`config.mk`:
```
export PLATFORM = asap7
export DESIGN_NAME = data_mem_arbiter
export DESIGN_NICKNAME = d
export VERILOG_FILES = /design/src/rtl/data_mem_arbiter.sv
export SDC_FILE = /design/constraint.sdc
export NUM_CORES = 1
export LEC_CHECK = 0
export BUFFER_PORTS_ARGS = -buffer_cell BUFx2_ASAP7_75t_R
export CORE_ASPECT_RATIO = 1.75
export CORE_MARGIN = 1.5
export CORE_UTILIZATION = 57
export CORNER = WC
export DETAILED_ROUTE_END_ITERATION = 10
export GPL_TIMING_DRIVEN = 0
export PLACE_DENSITY = 0.95
export SYNTH_ARGS = -nofsm -noshare
export SYNTH_HDL_FRONTEND = slang
export SYNTH_SLANG_ARGS = --single-unit
export TNS_END_PERCENT = 10
```
`constraint.sdc`:
```
# times in ps, capacitances in fF
create_clock -name clk -period 1625 [get_ports clk]
set_clock_uncertainty 15 [all_clocks]
set_input_delay 406.25 -clock clk [delete_from_list [all_inputs] [get_ports clk]]
set_output_delay 406.25 -clock clk [all_outputs]
set_load 2 [all_outputs]
```
`src/rtl/data_mem_arbiter.sv`:
```
// Arbitrates one data-memory port between the CPU load/store path and a byte-scan engine.
// CPU has priority; a starvation counter forces a scan slot after MAX_STALL consecutive denials.
module data_mem_arbiter #(
    parameter int ADDR_W    = 32,
    parameter int DATA_W    = 32,
    parameter int LEN_W     = 18,
    parameter int MAX_STALL = 4
) (
    input  logic              clk,
    input  logic              rst,
    input  logic              cpu_req,
    input  logic              cpu_we,
    input  logic [ADDR_W-1:0] cpu_addr,
    input  logic [DATA_W-1:0] cpu_wd,
    output logic [DATA_W-1:0] cpu_rd,
    output logic              cpu_stall,
    input  logic              scan_start,
    input  logic [ADDR_W-1:0] scan_base,
    input  logic [LEN_W-1:0]  scan_len,
    output logic              scan_busy,
    output logic              scan_done,
    output logic [7:0]        scan_data,
    output logic              scan_valid,
    input  logic              scan_ready,
    output logic              mem_we,
    output logic [ADDR_W-1:0] mem_addr,
    output logic [DATA_W-1:0] mem_wd,
    input  logic [DATA_W-1:0] mem_rd,
    output logic [1:0]        state_dbg
);

    localparam int SC_W = $clog2(MAX_STALL + 1);

    typedef enum logic [1:0] {
        S_IDLE  = 2'd0,
        S_SCAN  = 2'd1,
        S_DRAIN = 2'd2,
        S_DONE  = 2'd3
    } state_t;

    state_t            state;
    logic [ADDR_W-1:0] scan_base_q;
    logic [LEN_W-1:0]  len_q;
    logic [LEN_W-1:0]  offset;
    logic [SC_W-1:0]   stall_cnt;

    logic              scan_want;
    logic              force_slot;
    logic              scan_gnt;
    logic              cpu_gnt;
    logic              pop;
    logic              last_byte;
    logic [ADDR_W-1:0] scan_addr;

    // Consumer handshake: a byte transfers in any cycle where scan_valid && scan_ready;
    // scan_data is held stable while scan_valid && !scan_ready.
    always_comb begin
        pop        = scan_valid && scan_ready;
        scan_want  = (state == S_SCAN) && (!scan_valid || pop);
        force_slot = scan_want && (stall_cnt == SC_W'(MAX_STALL));
        scan_gnt   = scan_want && (!cpu_req || force_slot);
        cpu_gnt    = cpu_req && !scan_gnt;
        last_byte  = (offset + LEN_W'(1)) == len_q;
        scan_addr  = scan_base_q + ADDR_W'(offset);
    end

    assign cpu_stall = cpu_req && scan_gnt;
    assign cpu_rd    = cpu_gnt ? mem_rd : '0;
    assign state_dbg = state;

    always_comb begin
        mem_we   = 1'b0;
        mem_addr = '0;
        mem_wd   = '0;
        if (cpu_gnt) begin
            mem_we   = cpu_we;
            mem_addr = cpu_addr;
            mem_wd   = cpu_wd;
        end else if (scan_gnt) begin
            mem_addr = scan_addr;
        end
    end

    always_ff @(posedge clk) begin
        if (rst) begin
            state       <= S_IDLE;
            scan_base_q <= '0;
            len_q       <= '0;
            offset      <= '0;
            stall_cnt   <= '0;
            scan_valid  <= 1'b0;
            scan_data   <= '0;
            scan_busy   <= 1'b0;
            scan_done   <= 1'b0;
        end else begin
            // One-entry buffer: a load in the same cycle as a pop keeps valid high.
            if (scan_gnt) begin
                scan_data  <= mem_rd[7:0];
                scan_valid <= 1'b1;
                offset     <= offset + LEN_W'(1);
            end else if (pop) begin
                scan_valid <= 1'b0;
            end

            if (scan_gnt || !scan_want)
                stall_cnt <= '0;
            else if (cpu_req && stall_cnt != SC_W'(MAX_STALL))
                stall_cnt <= stall_cnt + SC_W'(1);

            case (state)
                S_IDLE: begin
                    scan_done <= 1'b0;
                    if (scan_start) begin
                        scan_base_q <= scan_base;
                        len_q       <= scan_len;
                        offset      <= '0;
                        if (scan_len == '0) begin
                            state     <= S_DONE;
                            scan_done <= 1'b1;
                        end else begin
                            state     <= S_SCAN;
                            scan_busy <= 1'b1;
                        end
                    end
                end
                S_SCAN: begin
                    if (scan_gnt && last_byte)
                        state <= S_DRAIN;
                end
                S_DRAIN: begin
                    if (!scan_valid || pop) begin
                        state     <= S_DONE;
                        scan_busy <= 1'b0;
                        scan_done <= 1'b1;
                    end
                end
                default: begin
                    state     <= S_IDLE;
                    scan_busy <= 1'b0;
                    scan_done <= 1'b0;
                end
            endcase
        end
    end

endmodule

```
==> results.yml, run 1 <==
synthesis:
  synth_area_per_cell_um2: 0.116
  syn_area_um2: 100
  unique_cell_type_count_in_the_yosys_netlist: 39
  synth-warning-count: 1
  synthesis.instances: 863
  synth_nets: 1016
  seq_area_frac_synth_pct: 24.4
  ys_seq_elements: 84
min_path:
  hp-class: "register to register"
cells_and_area:
  most_common_library_cell_in_the_layout_ignoring_fill_and_taps: "BUFx2_ASAP7_75t_R"
  final_core_util_pct: 72.5
  most-common-layout-cells: "BUFx2_ASAP7_75t_R, AND2x2_ASAP7_75t_R, NAND2x1_ASAP7_75t_R, DFFHQNx1_ASAP7_75t_R, OA211x2_ASAP7_75t_R"
  syn_to_final_growth_pct: 24.6
  ratio_of_cells_with_drive_above_1_in_the_final_layout_pct: 62.1
  diodes: 0
  n_fill_cell: 883
  design_area_um2: 125
  finish.net_count: 1289
setup_path:
  family_with_the_most_delay_on_the_worst_path: "buffers and inverters"
  timing.critical_path.depth: 10
  worstPathCellList: "BUFx2, NOR2x1, OR3x1, AO21x1, BUFx2, BUFx2, BUFx2, AOI211x1, AO21x1, BUFx2"
  worstSetupStartpointType: "input pin"
  regToRegSetupSlack_ps: 961
  end_kind: "primary output"
  crit_path_start: "scan_ready"
  crit_path_max_fanout: 10
  timing.critical_path.to: "mem_addr[19]"
  cp_data_arrival_time_ps: 860
  worst_ep_required_time_ps: 1204
  criticalPathCategory: "input pin to primary output"
  cpMaxStageDelayCell: "BUFx2_ASAP7_75t_R"
  rr_worst_depth: 9
  crit-reg2reg-capture: "state_dbg[1]$_SDFFE_PP0P_"
  cp_slowest_stage_delay_ps: 80
  worst-path-buf-inv: 5
  cp_common_cell: "BUFx2_ASAP7_75t_R"
  reg2reg_from: "offset[4]$_SDFF_PP0_"
timing:
  slew_at_the_pin_closest_to_its_max_slew_limit_ps: 132
  achievable-frequency_mhz: 781
  final_max_slew_viol_count: 0
  final_period_minus_worst_setup_slack_ps: 1281
  timing.slew.headroom_pct: 58.7
  final_hold_viol_count: 0
  fin_crit_sh_pct: 78.8
  grt_setup_unrepaired: "false"
  hold_slack_ps: 94.9
  finalSetupViolCount: 0
  fin_tns_setup_ps: 0
run:
  max_cap_viol_count: 0
die:
  dieHeight_um: 20.6
  pin_count: 263
  core_area_um2: 173
  core.rowCount: 64
  initial_utilization_pct: 58.2
  fp.dieW_um: 13.0
  die_area_um2: 268
detailed_routing:
  post_drt_wl_per_cell_um: 2.27
  route.antenna.remaining_nets: 0
  wl_m3_um: 1560
  post-route-drc-count: 0
  total_wire_length_after_detailed_routing_um: 2880
  detailroute.via_count: 8831
  detail_route.first_pass.iterations: 5
  route.m4.wl_um: 347
  routed_via_density: 6.96
  detail_route.iter0.violations: 141
  route.layer.m2.wl_um: 808
global_routing:
  grt_pass1_wl_um: 4290
  grt_start_max_net_pins: 16
  grt_pass1_vias: 8227
  gr-usage-all-layers_pct: 12.6
  overflow: 0
pwr:
  share_of_power_burned_in_combinational_logic_pct: 43.3
  irDropWorstVdd_v: 0.000644
  switchingPower_uw: 57.9
  cellInternalPower_uw: 109
  power.total_uw: 169
  power_frac_seq_pct: 39.0
  pwr_density_cell_mw_per_mm2: 1350
  leakage_nw: 1630
  p_clk_share_pct: 17.7
  swShare_pct: 34.3
clocking:
  post-cts-setup-buffers: 0
  clock_tree_from_tritoncts: "done"
  worst_skew_pair.late_latency_ps: 97
  clk_transition_reported_paths_ps: 42
  cts.sink_count: 84
  cts.repair.resized: 0
  postCtsHoldBufs: 0
  cts-root-buf: "BUFx4_ASAP7_75t_R"
  cts_inserted_buffers: 9
  cts_max_level: 3
  clk_path_buf_depth: 2
place:
  placement.cell_area_um2: 123
  place.port_buffers: 262
  place_hpwl_um: 2480
  gpl.final_weighted_congestion: 0.575
run_status:
  run_status: "finished clean"
## synthesized netlist by cell type
| library cell | number | area [um^2] |
|---|---|---|
| INVx1_ASAP7_75t_R | 55 | 2.41 |
| AND5x1_ASAP7_75t_R | 7 | 0.816 |
| FAx1_ASAP7_75t_R | 1 | 0.204 |
| AO221x1_ASAP7_75t_R | 4 | 0.583 |
| AO211x2_ASAP7_75t_R | 1 | 0.233 |
| AOI211x1_ASAP7_75t_R | 3 | 0.525 |
| OA222x2_ASAP7_75t_R | 2 | 0.350 |
| OA31x2_ASAP7_75t_R | 1 | 0.219 |
| AOI221x1_ASAP7_75t_R | 1 | 0.204 |
| AO22x1_ASAP7_75t_R | 20 | 2.62 |
| NAND2x1_ASAP7_75t_R | 89 | 7.79 |
| AND2x2_ASAP7_75t_R | 89 | 7.79 |
| NAND2x2_ASAP7_75t_R | 1 | 0.146 |
| AOI22x1_ASAP7_75t_R | 1 | 0.146 |
| AOI21x1_ASAP7_75t_R | 7 | 0.816 |
| AO32x1_ASAP7_75t_R | 14 | 1.63 |
| OR3x1_ASAP7_75t_R | 33 | 2.89 |
| OA21x2_ASAP7_75t_R | 19 | 1.94 |
| BUFx4f_ASAP7_75t_R | 2 | 0.233 |
| OR2x2_ASAP7_75t_R | 37 | 3.24 |
| AND4x1_ASAP7_75t_R | 3 | 0.306 |
| XNOR2x2_ASAP7_75t_R | 35 | 5.61 |
| OAI22x1_ASAP7_75t_R | 2 | 0.292 |
| AO33x2_ASAP7_75t_R | 1 | 0.146 |
| OAI21x1_ASAP7_75t_R | 14 | 1.63 |
| BUFx3_ASAP7_75t_R | 2 | 0.175 |
| MAJx2_ASAP7_75t_R | 14 | 1.84 |
| OR4x1_ASAP7_75t_R | 20 | 2.04 |
| NOR3x1_ASAP7_75t_R | 5 | 0.802 |
| XOR2x2_ASAP7_75t_R | 25 | 4.01 |
| OR5x1_ASAP7_75t_R | 5 | 0.583 |
| DFFHQNx1_ASAP7_75t_R | 84 | 24.5 |
| NOR2x1_ASAP7_75t_R | 17 | 1.49 |
| NAND3x1_ASAP7_75t_R | 3 | 0.481 |
| OA22x2_ASAP7_75t_R | 1 | 0.146 |
| OA211x2_ASAP7_75t_R | 70 | 8.16 |
| BUFx2_ASAP7_75t_R | 130 | 9.48 |
| AO21x1_ASAP7_75t_R | 26 | 2.27 |
| AND3x1_ASAP7_75t_R | 19 | 1.66 |
## worst min-delay path by stage
stage	start	to	slack, ps	cells past startpoint
finish	stall_cnt[0]$_SDFFE_PP0P_	stall_cnt[0]$_SDFFE_PP0P_	95	1
global route	stall_cnt[0]$_SDFFE_PP0P_	stall_cnt[0]$_SDFFE_PP0P_	100	1
CTS	stall_cnt[0]$_SDFFE_PP0P_	stall_cnt[0]$_SDFFE_PP0P_	95	1
detailed placement	stall_cnt[0]$_SDFFE_PP0P_	stall_cnt[0]$_SDFFE_PP0P_	94	1
global placement	stall_cnt[0]$_SDFFE_PP0P_	stall_cnt[0]$_SDFFE_PP0P_	95	1
floorplan	stall_cnt[0]$_SDFFE_PP0P_	stall_cnt[0]$_SDFFE_PP0P_	88	1
## layout make-up
type	count	area [um^2]	area share, %
Multi-Input combinational cell	590	63.6	50.8
Sequential cell	84	24.5	19.6
Timing Repair Buffer	262	19.1	15.3
Buffer	134	9.89	7.90
Tap cell	128	3.73	2.98
Inverter	55	2.41	1.92
Clock buffer	10	1.12	0.897
Clock inverter	6	0.758	0.606
## cells by family after synthesis
group                    after synthesis  share of synthesized area, %
XOR/XNOR                              60                          9.58
flip-flops                            84                          24.4
buffers and inverters                189                          12.2
AO/OA/AOI/OAI                        187                          21.8
AND/OR/NAND/NOR                      328                          29.9
adder cells (fa/ha/maj)               15                          2.03
## sequential cells by signal (all words and copies together), names as in the netlist, 2 cells and up
register     flops
stall_cnt        3
state_dbg        2
offset          18
len_q           18
scan_base_q     32
scan_data        8
## power groups by stage
stage	Clock, mW	Sequential [mW]	Combinational [mW]
after global placement	0	0.0675	0.0715
final	0.0298	0.0658	0.0731
after CTS	0.0297	0.0657	0.0729
after detailed placement	0	0.0677	0.0726
after floorplan	0	0.0663	0.0556
after global routing	0.0311	0.0662	0.0759
## per-layer routing
| metal | vias up | global-route usage [%] | share of wire (%) |
|---|---|---|---|
| M1 | 3436 | - | - |
| M3 | 637 | 29.7 | 54 |
| M6 | 0 | 0 | 0 |
| M7 | - | 0 | 0 |
| M4 | 135 | 3.78 | 12 |
| M2 | 4623 | 21.6 | 28 |
| M5 | 0 | 5.06 | 5.7 |
## worst register-to-register path, delay by kind of cell, from the launching register on
| kind | cells | stage delay [ps] |
|---|---|---|
| AOI/OAI and AO/OA | 1 | 43 |
| DFF | 1 | 87 |
| xor gates and xnor gates | 1 | 52 |
| and+or+nand+nor | 5 | 364 |
| buffers and inverters | 2 | 83 |
## metrics by stage
step | instances | setup WS (ps)
finish | 1269 | 344
global placement | 1253 | 353
floorplan | 863 | 462
global route | 1269 | 329
CTS | 1269 | 346
detailed placement | 1253 | 346
Note: power is estimated with default switching activity, not from simulation.
==> run 2: changes to the inputs <==
Settings changed: ABC_AREA set to 1, CORE_UTILIZATION 57 to 53, PLACE_DENSITY 0.95 to 0.93.
Clock period 1625 ps to 1200 ps, I/O delays scaled along.
==> results.yml, run 2 <==
detailed_routing:
  post_drt_wl_per_cell_um: 2.14
  routed_via_density: 6.51
  detail_route.iter0.violations: 118
  detailroute.via_count: 8912
  detail_route.first_pass.iterations: 4
  total_wire_length_after_detailed_routing_um: 2930
  post-route-drc-count: 0
  route.antenna.remaining_nets: 0
clocking:
  cts-root-buf: "BUFx4_ASAP7_75t_R"
  postCtsHoldBufs: 0
  cts_max_level: 3
  clock_tree_from_tritoncts: "done"
  cts.sink_count: 84
  clk_transition_reported_paths_ps: 45
  cts_inserted_buffers: 9
  post-cts-setup-buffers: 0
  worst_skew_pair.late_latency_ps: 98
  clk_path_buf_depth: 2
  cts.repair.resized: 0
setup_path:
  cp_data_arrival_time_ps: 699
  criticalPathCategory: "register to primary output"
  worstSetupStartpointType: "register"
  worst_ep_required_time_ps: 885
  worst-path-buf-inv: 3
  family_with_the_most_delay_on_the_worst_path: "simple AND/OR/NAND/NOR gates"
  cp_slowest_stage_delay_ps: 97
  crit_path_max_fanout: 9
  timing.critical_path.depth: 14
  rr_worst_depth: 12
  end_kind: "primary output"
  worstPathCellList: "BUFx12f, NOR2x1, FAx1, INVx1, NAND2x1, AOI21x1, NAND2x1, AND2x2, OAI21x1, AOI21x1, NOR2x1, XOR2x2, OAI21x1, BUFx2"
  cpMaxStageDelayCell: "DFFHQNx1_ASAP7_75t_R"
synthesis:
  synth_area_per_cell_um2: 0.109
  synth.most_common_cell: "INVx1_ASAP7_75t_R"
  seq_area_frac_synth_pct: 23.5
  synthesis.instances: 954
  synth.top_cell.area_share_pct: 23.5
  top_area_cells_in_the_synthesized_netlist: "DFFHQNx1_ASAP7_75t_R, AND2x2_ASAP7_75t_R, BUFx2_ASAP7_75t_R, XOR2x2_ASAP7_75t_R, INVx1_ASAP7_75t_R"
  unique_cell_type_count_in_the_yosys_netlist: 38
  async_flop_share_pct: 0
  synth_area_leader_cell: "DFFHQNx1_ASAP7_75t_R"
  netlist_top_cells_count: "INVx1_ASAP7_75t_R, AND2x2_ASAP7_75t_R, BUFx2_ASAP7_75t_R"
  synth-warning-count: 1
  syn_area_um2: 104
  ys_seq_elements: 84
  synth_nets: 1107
  ys.flop_type: "DFFHQNx1_ASAP7_75t_R"
global_routing:
  grt_pass1_vias: 8598
  grt_start_max_net_pins: 17
  gr-usage-all-layers_pct: 11.8
  overflow: 0
  grt_pass1_wl_um: 4340
pwr:
  p_clk_share_pct: 22.7
  leakage_nw: 1660
  cellInternalPower_uw: 150
  power_frac_seq_pct: 35.5
  pwr_density_cell_mw_per_mm2: 1770
  irDropWorstVdd_v: 0.000932
  share_of_power_burned_in_combinational_logic_pct: 41.8
  power.total_uw: 230
  switchingPower_uw: 78.1
  swShare_pct: 34.0
cells_and_area:
  most_common_library_cell_in_the_layout_ignoring_fill_and_taps: "BUFx2_ASAP7_75t_R"
  n_fill_cell: 964
  layout.cells.non_filler: 1368
  largest_register_ffs: 32
  top_register: "scan_base_q"
  diodes: 0
  most-common-layout-cells: "BUFx2_ASAP7_75t_R, INVx1_ASAP7_75t_R, AND2x2_ASAP7_75t_R, DFFHQNx1_ASAP7_75t_R, NOR2x1_ASAP7_75t_R"
  finish.net_count: 1380
  reg_top3: "scan_base_q x32, len_q x18, offset x18"
  design_area_um2: 130
  syn_to_final_growth_pct: 25.0
  ratio_of_cells_with_drive_above_1_in_the_final_layout_pct: 53.5
  final_core_util_pct: 67.3
timing:
  final_period_minus_worst_setup_slack_ps: 1014
  achievable-frequency_mhz: 986
  slew_at_the_pin_closest_to_its_max_slew_limit_ps: 132
  finalSetupViolCount: 0
  hold_slack_ps: 80.4
  final_critical_path_setup_slack_ps: 186
  final_hold_viol_count: 0
  final_max_slew_viol_count: 0
  grt_setup_unrepaired: "false"
  fin_crit_sh_pct: 84.5
  fin_tns_setup_ps: 0
  timing.slew.headroom_pct: 58.8
run:
  max_cap_viol_count: 0
die:
  core.rowCount: 68
  pin_count: 263
  fp.dieW_um: 13.6
  die_area_um2: 293
  initial_utilization_pct: 53.8
  dieHeight_um: 21.5
  core_area_um2: 193
place:
  place_hpwl_um: 2510
  place.port_buffers: 262
  place_worst_setup_slack_ps: 192
  numPlacedInstances: 1352
  placement.cell_area_um2: 127
  gpl.final_weighted_congestion: 0.578
run_status:
  run_status: "finished clean"
min_path:
  hp-class: "register to register"
  hold_depth: 1
## run 2: changes by cell type in the layout (fill, tap and decap cells not counted), sizes merged, moves of 25 or more
cell   previous run  this run
AOI21             7        34
INV              60       149
NAND2            90        59
NOR2             17        77
OR2              37         4
XOR2             25        50
## run 2: power groups by stage
stage               Sequential [mW]  Combinational (mW)  Clock (mW)
global placement             0.0842              0.0945           0
CTS                          0.0816              0.0961      0.0519
finish                       0.0816              0.0959      0.0521
detailed placement           0.0844              0.0957           0
global route                 0.0821               0.100      0.0540
floorplan                    0.0835              0.0713           0
## run 2: final timing paths
check                         start                         to  slack, ps
min reg2reg  scan_done$_SDFFE_PP0P_     scan_done$_SDFFE_PP0P_         80
min          scan_done$_SDFFE_PP0P_     scan_done$_SDFFE_PP0P_         80
max            offset[0]$_SDFF_PP0_               mem_addr[26]        186
max reg2reg    offset[0]$_SDFF_PP0_  state_dbg[0]$_SDFFE_PP0P_        639
## run 2: layout make-up
cell class              count  area (um^2)  area share, %
well taps                 136         3.97           3.05
multi-input cells         611         64.4           49.5
inverters                 147         6.50           5.00
clock buffers              11         1.79           1.38
flip-flops and latches     84         24.5           18.8
repair buffers            262         19.1           14.7
plain buffers             112         8.63           6.64
clock inverters             5         1.14          0.875
## run 2: cell families after synthesis
group                    after synthesis  share of synthesized area, %
adder cells (fa/ha/maj)                4                         0.575
AND/OR/NAND/NOR                      322                          28.4
flip-flops                            84                          23.5
XOR/XNOR                              61                          9.49
AO/OA/AOI/OAI                        224                          23.5
buffers and inverters                259                          14.5
## run 2: routing by layer
metal  track usage, %  up-vias  wire length, um
M7                  0        -                0
M6                  0        0                0
M5               4.95        0              218
M4               3.43      184              321
M3               26.4      619             1490
M2               22.2     4572              898
M1                  -     3537                -
==> run 3: changes to the inputs <==
Settings changed: CORE_UTILIZATION 53 to 48, PLACE_DENSITY 0.93 to 0.89.
Clock period 1200 ps to 870 ps, I/O delays scaled along.
==> results.yml, run 3 (synthesized netlist as in run 2, its figures left out) <==
run_status:
  run_status: "finished clean"
min_path:
  hold_path_end: "scan_done$_SDFFE_PP0P_"
  min-delay-start: "scan_done$_SDFFE_PP0P_"
  hp-class: "register to register"
  hold_depth: 1
timing:
  finalSetupViolCount: 0
  final_critical_path_setup_slack_ps: 15.9
  grt_setup_unrepaired: "true"
  final_hold_viol_count: 0
  final_max_slew_viol_count: 0
  fin_crit_sh_pct: 98.2
  achievable-frequency_mhz: 1170
  fin_tns_setup_ps: 0
  timing.slew.headroom_pct: 57.8
  slew_at_the_pin_closest_to_its_max_slew_limit_ps: 135
  final_period_minus_worst_setup_slack_ps: 854
  hold_slack_ps: 76.5
cells_and_area:
  largest_register_ffs: 32
  multi_input_comb_area_um2: 64.5
  reg_top3: "scan_base_q x32, len_q x18, offset x18"
  ratio_of_cells_with_drive_above_1_in_the_final_layout_pct: 54.2
  syn_to_final_growth_pct: 25.3
  area_taken_by_flip_flops_and_latches_um2: 24.5
  finish.net_count: 1393
  most_common_library_cell_in_the_layout_ignoring_fill_and_taps: "BUFx2_ASAP7_75t_R"
  diodes: 0
  most-common-layout-cells: "BUFx2_ASAP7_75t_R, INVx1_ASAP7_75t_R, AND2x2_ASAP7_75t_R, DFFHQNx1_ASAP7_75t_R, NOR2x1_ASAP7_75t_R"
  layout.cells.non_filler: 1387
  n_fill_cell: 1123
  top_register: "scan_base_q"
setup_path:
  worstSetupStartpointType: "register"
  worst-path-buf-inv: 4
  crit_path_start: "offset[4]$_SDFF_PP0_"
  cp_slowest_stage_delay_ps: 81
  reg2reg_from: "offset[1]$_SDFF_PP0_"
  worstPathCellList: "BUFx3, NOR2x1, INVx1, NAND2x1, INVx1, AO21x1, AOI21x1, NOR3x1, OAI21x1, AOI21x1, XOR2x2, OAI21x1, BUFx2"
  cpMaxStageDelayCell: "DFFHQNx1_ASAP7_75t_R"
  crit_path_max_fanout: 7
  criticalPathCategory: "register to primary output"
  end_kind: "primary output"
  regToRegSetupSlack_ps: 259
  worst_ep_required_time_ps: 638
  timing.critical_path.depth: 13
  cp_data_arrival_time_ps: 622
  family_with_the_most_delay_on_the_worst_path: "compound AO/OA/AOI/OAI gates"
  crit-reg2reg-capture: "state_dbg[1]$_SDFFE_PP0P_"
  rr_worst_depth: 14
detailed_routing:
  total_wire_length_after_detailed_routing_um: 2870
  detail_route.first_pass.iterations: 4
  post-route-drc-count: 0
  routed_via_density: 6.42
  route.antenna.remaining_nets: 0
  detail_route.iter0.violations: 115
  post_drt_wl_per_cell_um: 2.07
  detailroute.via_count: 8900
global_routing:
  grt_start_max_net_pins: 15
  overflow: 0
  grt_pass1_vias: 8475
  grt_pass1_wl_um: 4300
  gr-usage-all-layers_pct: 10.7
place:
  place_hpwl_um: 2480
  place_worst_setup_slack_ps: 20.3
  place.port_buffers: 262
  gpl.final_weighted_congestion: 0.556
  numPlacedInstances: 1358
die:
  pin_count: 263
  core_area_um2: 212
  fp.dieW_um: 14.1
  initial_utilization_pct: 49.0
  dieHeight_um: 22.5
  die_area_um2: 318
  core.rowCount: 71
run:
  max_cap_viol_count: 0
clocking:
  clock_tree_from_tritoncts: "done"
  clk_path_buf_depth: 2
  cts_inserted_buffers: 9
  clk_transition_reported_paths_ps: 41
  worst_skew_pair.late_latency_ps: 97
  cts_max_level: 3
  cts-root-buf: "BUFx4_ASAP7_75t_R"
  cts.sink_count: 84
pwr:
  irDropWorstVdd_v: 0.00133
  leakage_nw: 1680
  power.total_uw: 309
  pwr_density_cell_mw_per_mm2: 2370
==> run 3: cell count changes in the layout (fill, tap and decap cells not counted), sizes merged <==
cell	delta
BUF	+15
INV	+1
CKINVDC	-3
==> run 3: worst reg2reg max path, delay by kind of cell, from the launching register on <==
family	cells	stage delay [ps]
AND/OR/NAND/NOR	8	269
XOR/XNOR	2	96
buffers and inverters	3	96
flip-flops	1	87
AO/OA/AOI/OAI	1	30
==> run 3: stage by stage <==
step / util (%) / area [um^2]
after detailed placement: 60.0 / 127
after floorplan: - / 104
after global placement: 60.0 / 127
after global routing: 61.4 / 130
after CTS: 61.3 / 130
final: 61.4 / 130
==> run 3: layout make-up <==
cell class	instances	share of cell area [%]
plain buffers	111	6.44
clock buffers	13	1.34
clock inverters	3	0.224
inverters	147	5.03
multi-input cells	611	49.5
flip-flops and latches	84	18.8
well taps	142	3.18
repair buffers	276	15.5
==> run 3: worst max-delay path by stage <==
stage,slack (ps),endpoint
after floorplan,137,mem_addr[26]
after global placement,24,mem_addr[26]
after detailed placement,20,mem_addr[20]
after CTS,-3,mem_addr[19]
after global routing,-18,mem_addr[26]
final,16,mem_addr[29]
==> run 3: where the power goes <==
| group | switching, mW | internal, mW | total [mW] |
|---|---|---|---|
| Combinational | 0.0632 | 0.0674 | 0.132 |
| Clock | 0.0335 | 0.0315 | 0.0651 |
| Sequential | 0.00804 | 0.104 | 0.112 |
==> run 3: what timing repair did <==
item	4_1_cts	5_1_grt
setup endpoints to repair	9	14
gates resized for setup	7	5
pin swaps	8	8
setup buffers	9	5
hold buffers	0	0
==> run 3: routing by layer <==
layer	wire length, um	global-route usage, %	up-vias
M7	0	0	-
M6	0	0	0
M5	192	4.67	0
M4	271	2.51	164
M3	1500	24.1	560
M2	906	20.1	4617
M1	-	-	3559
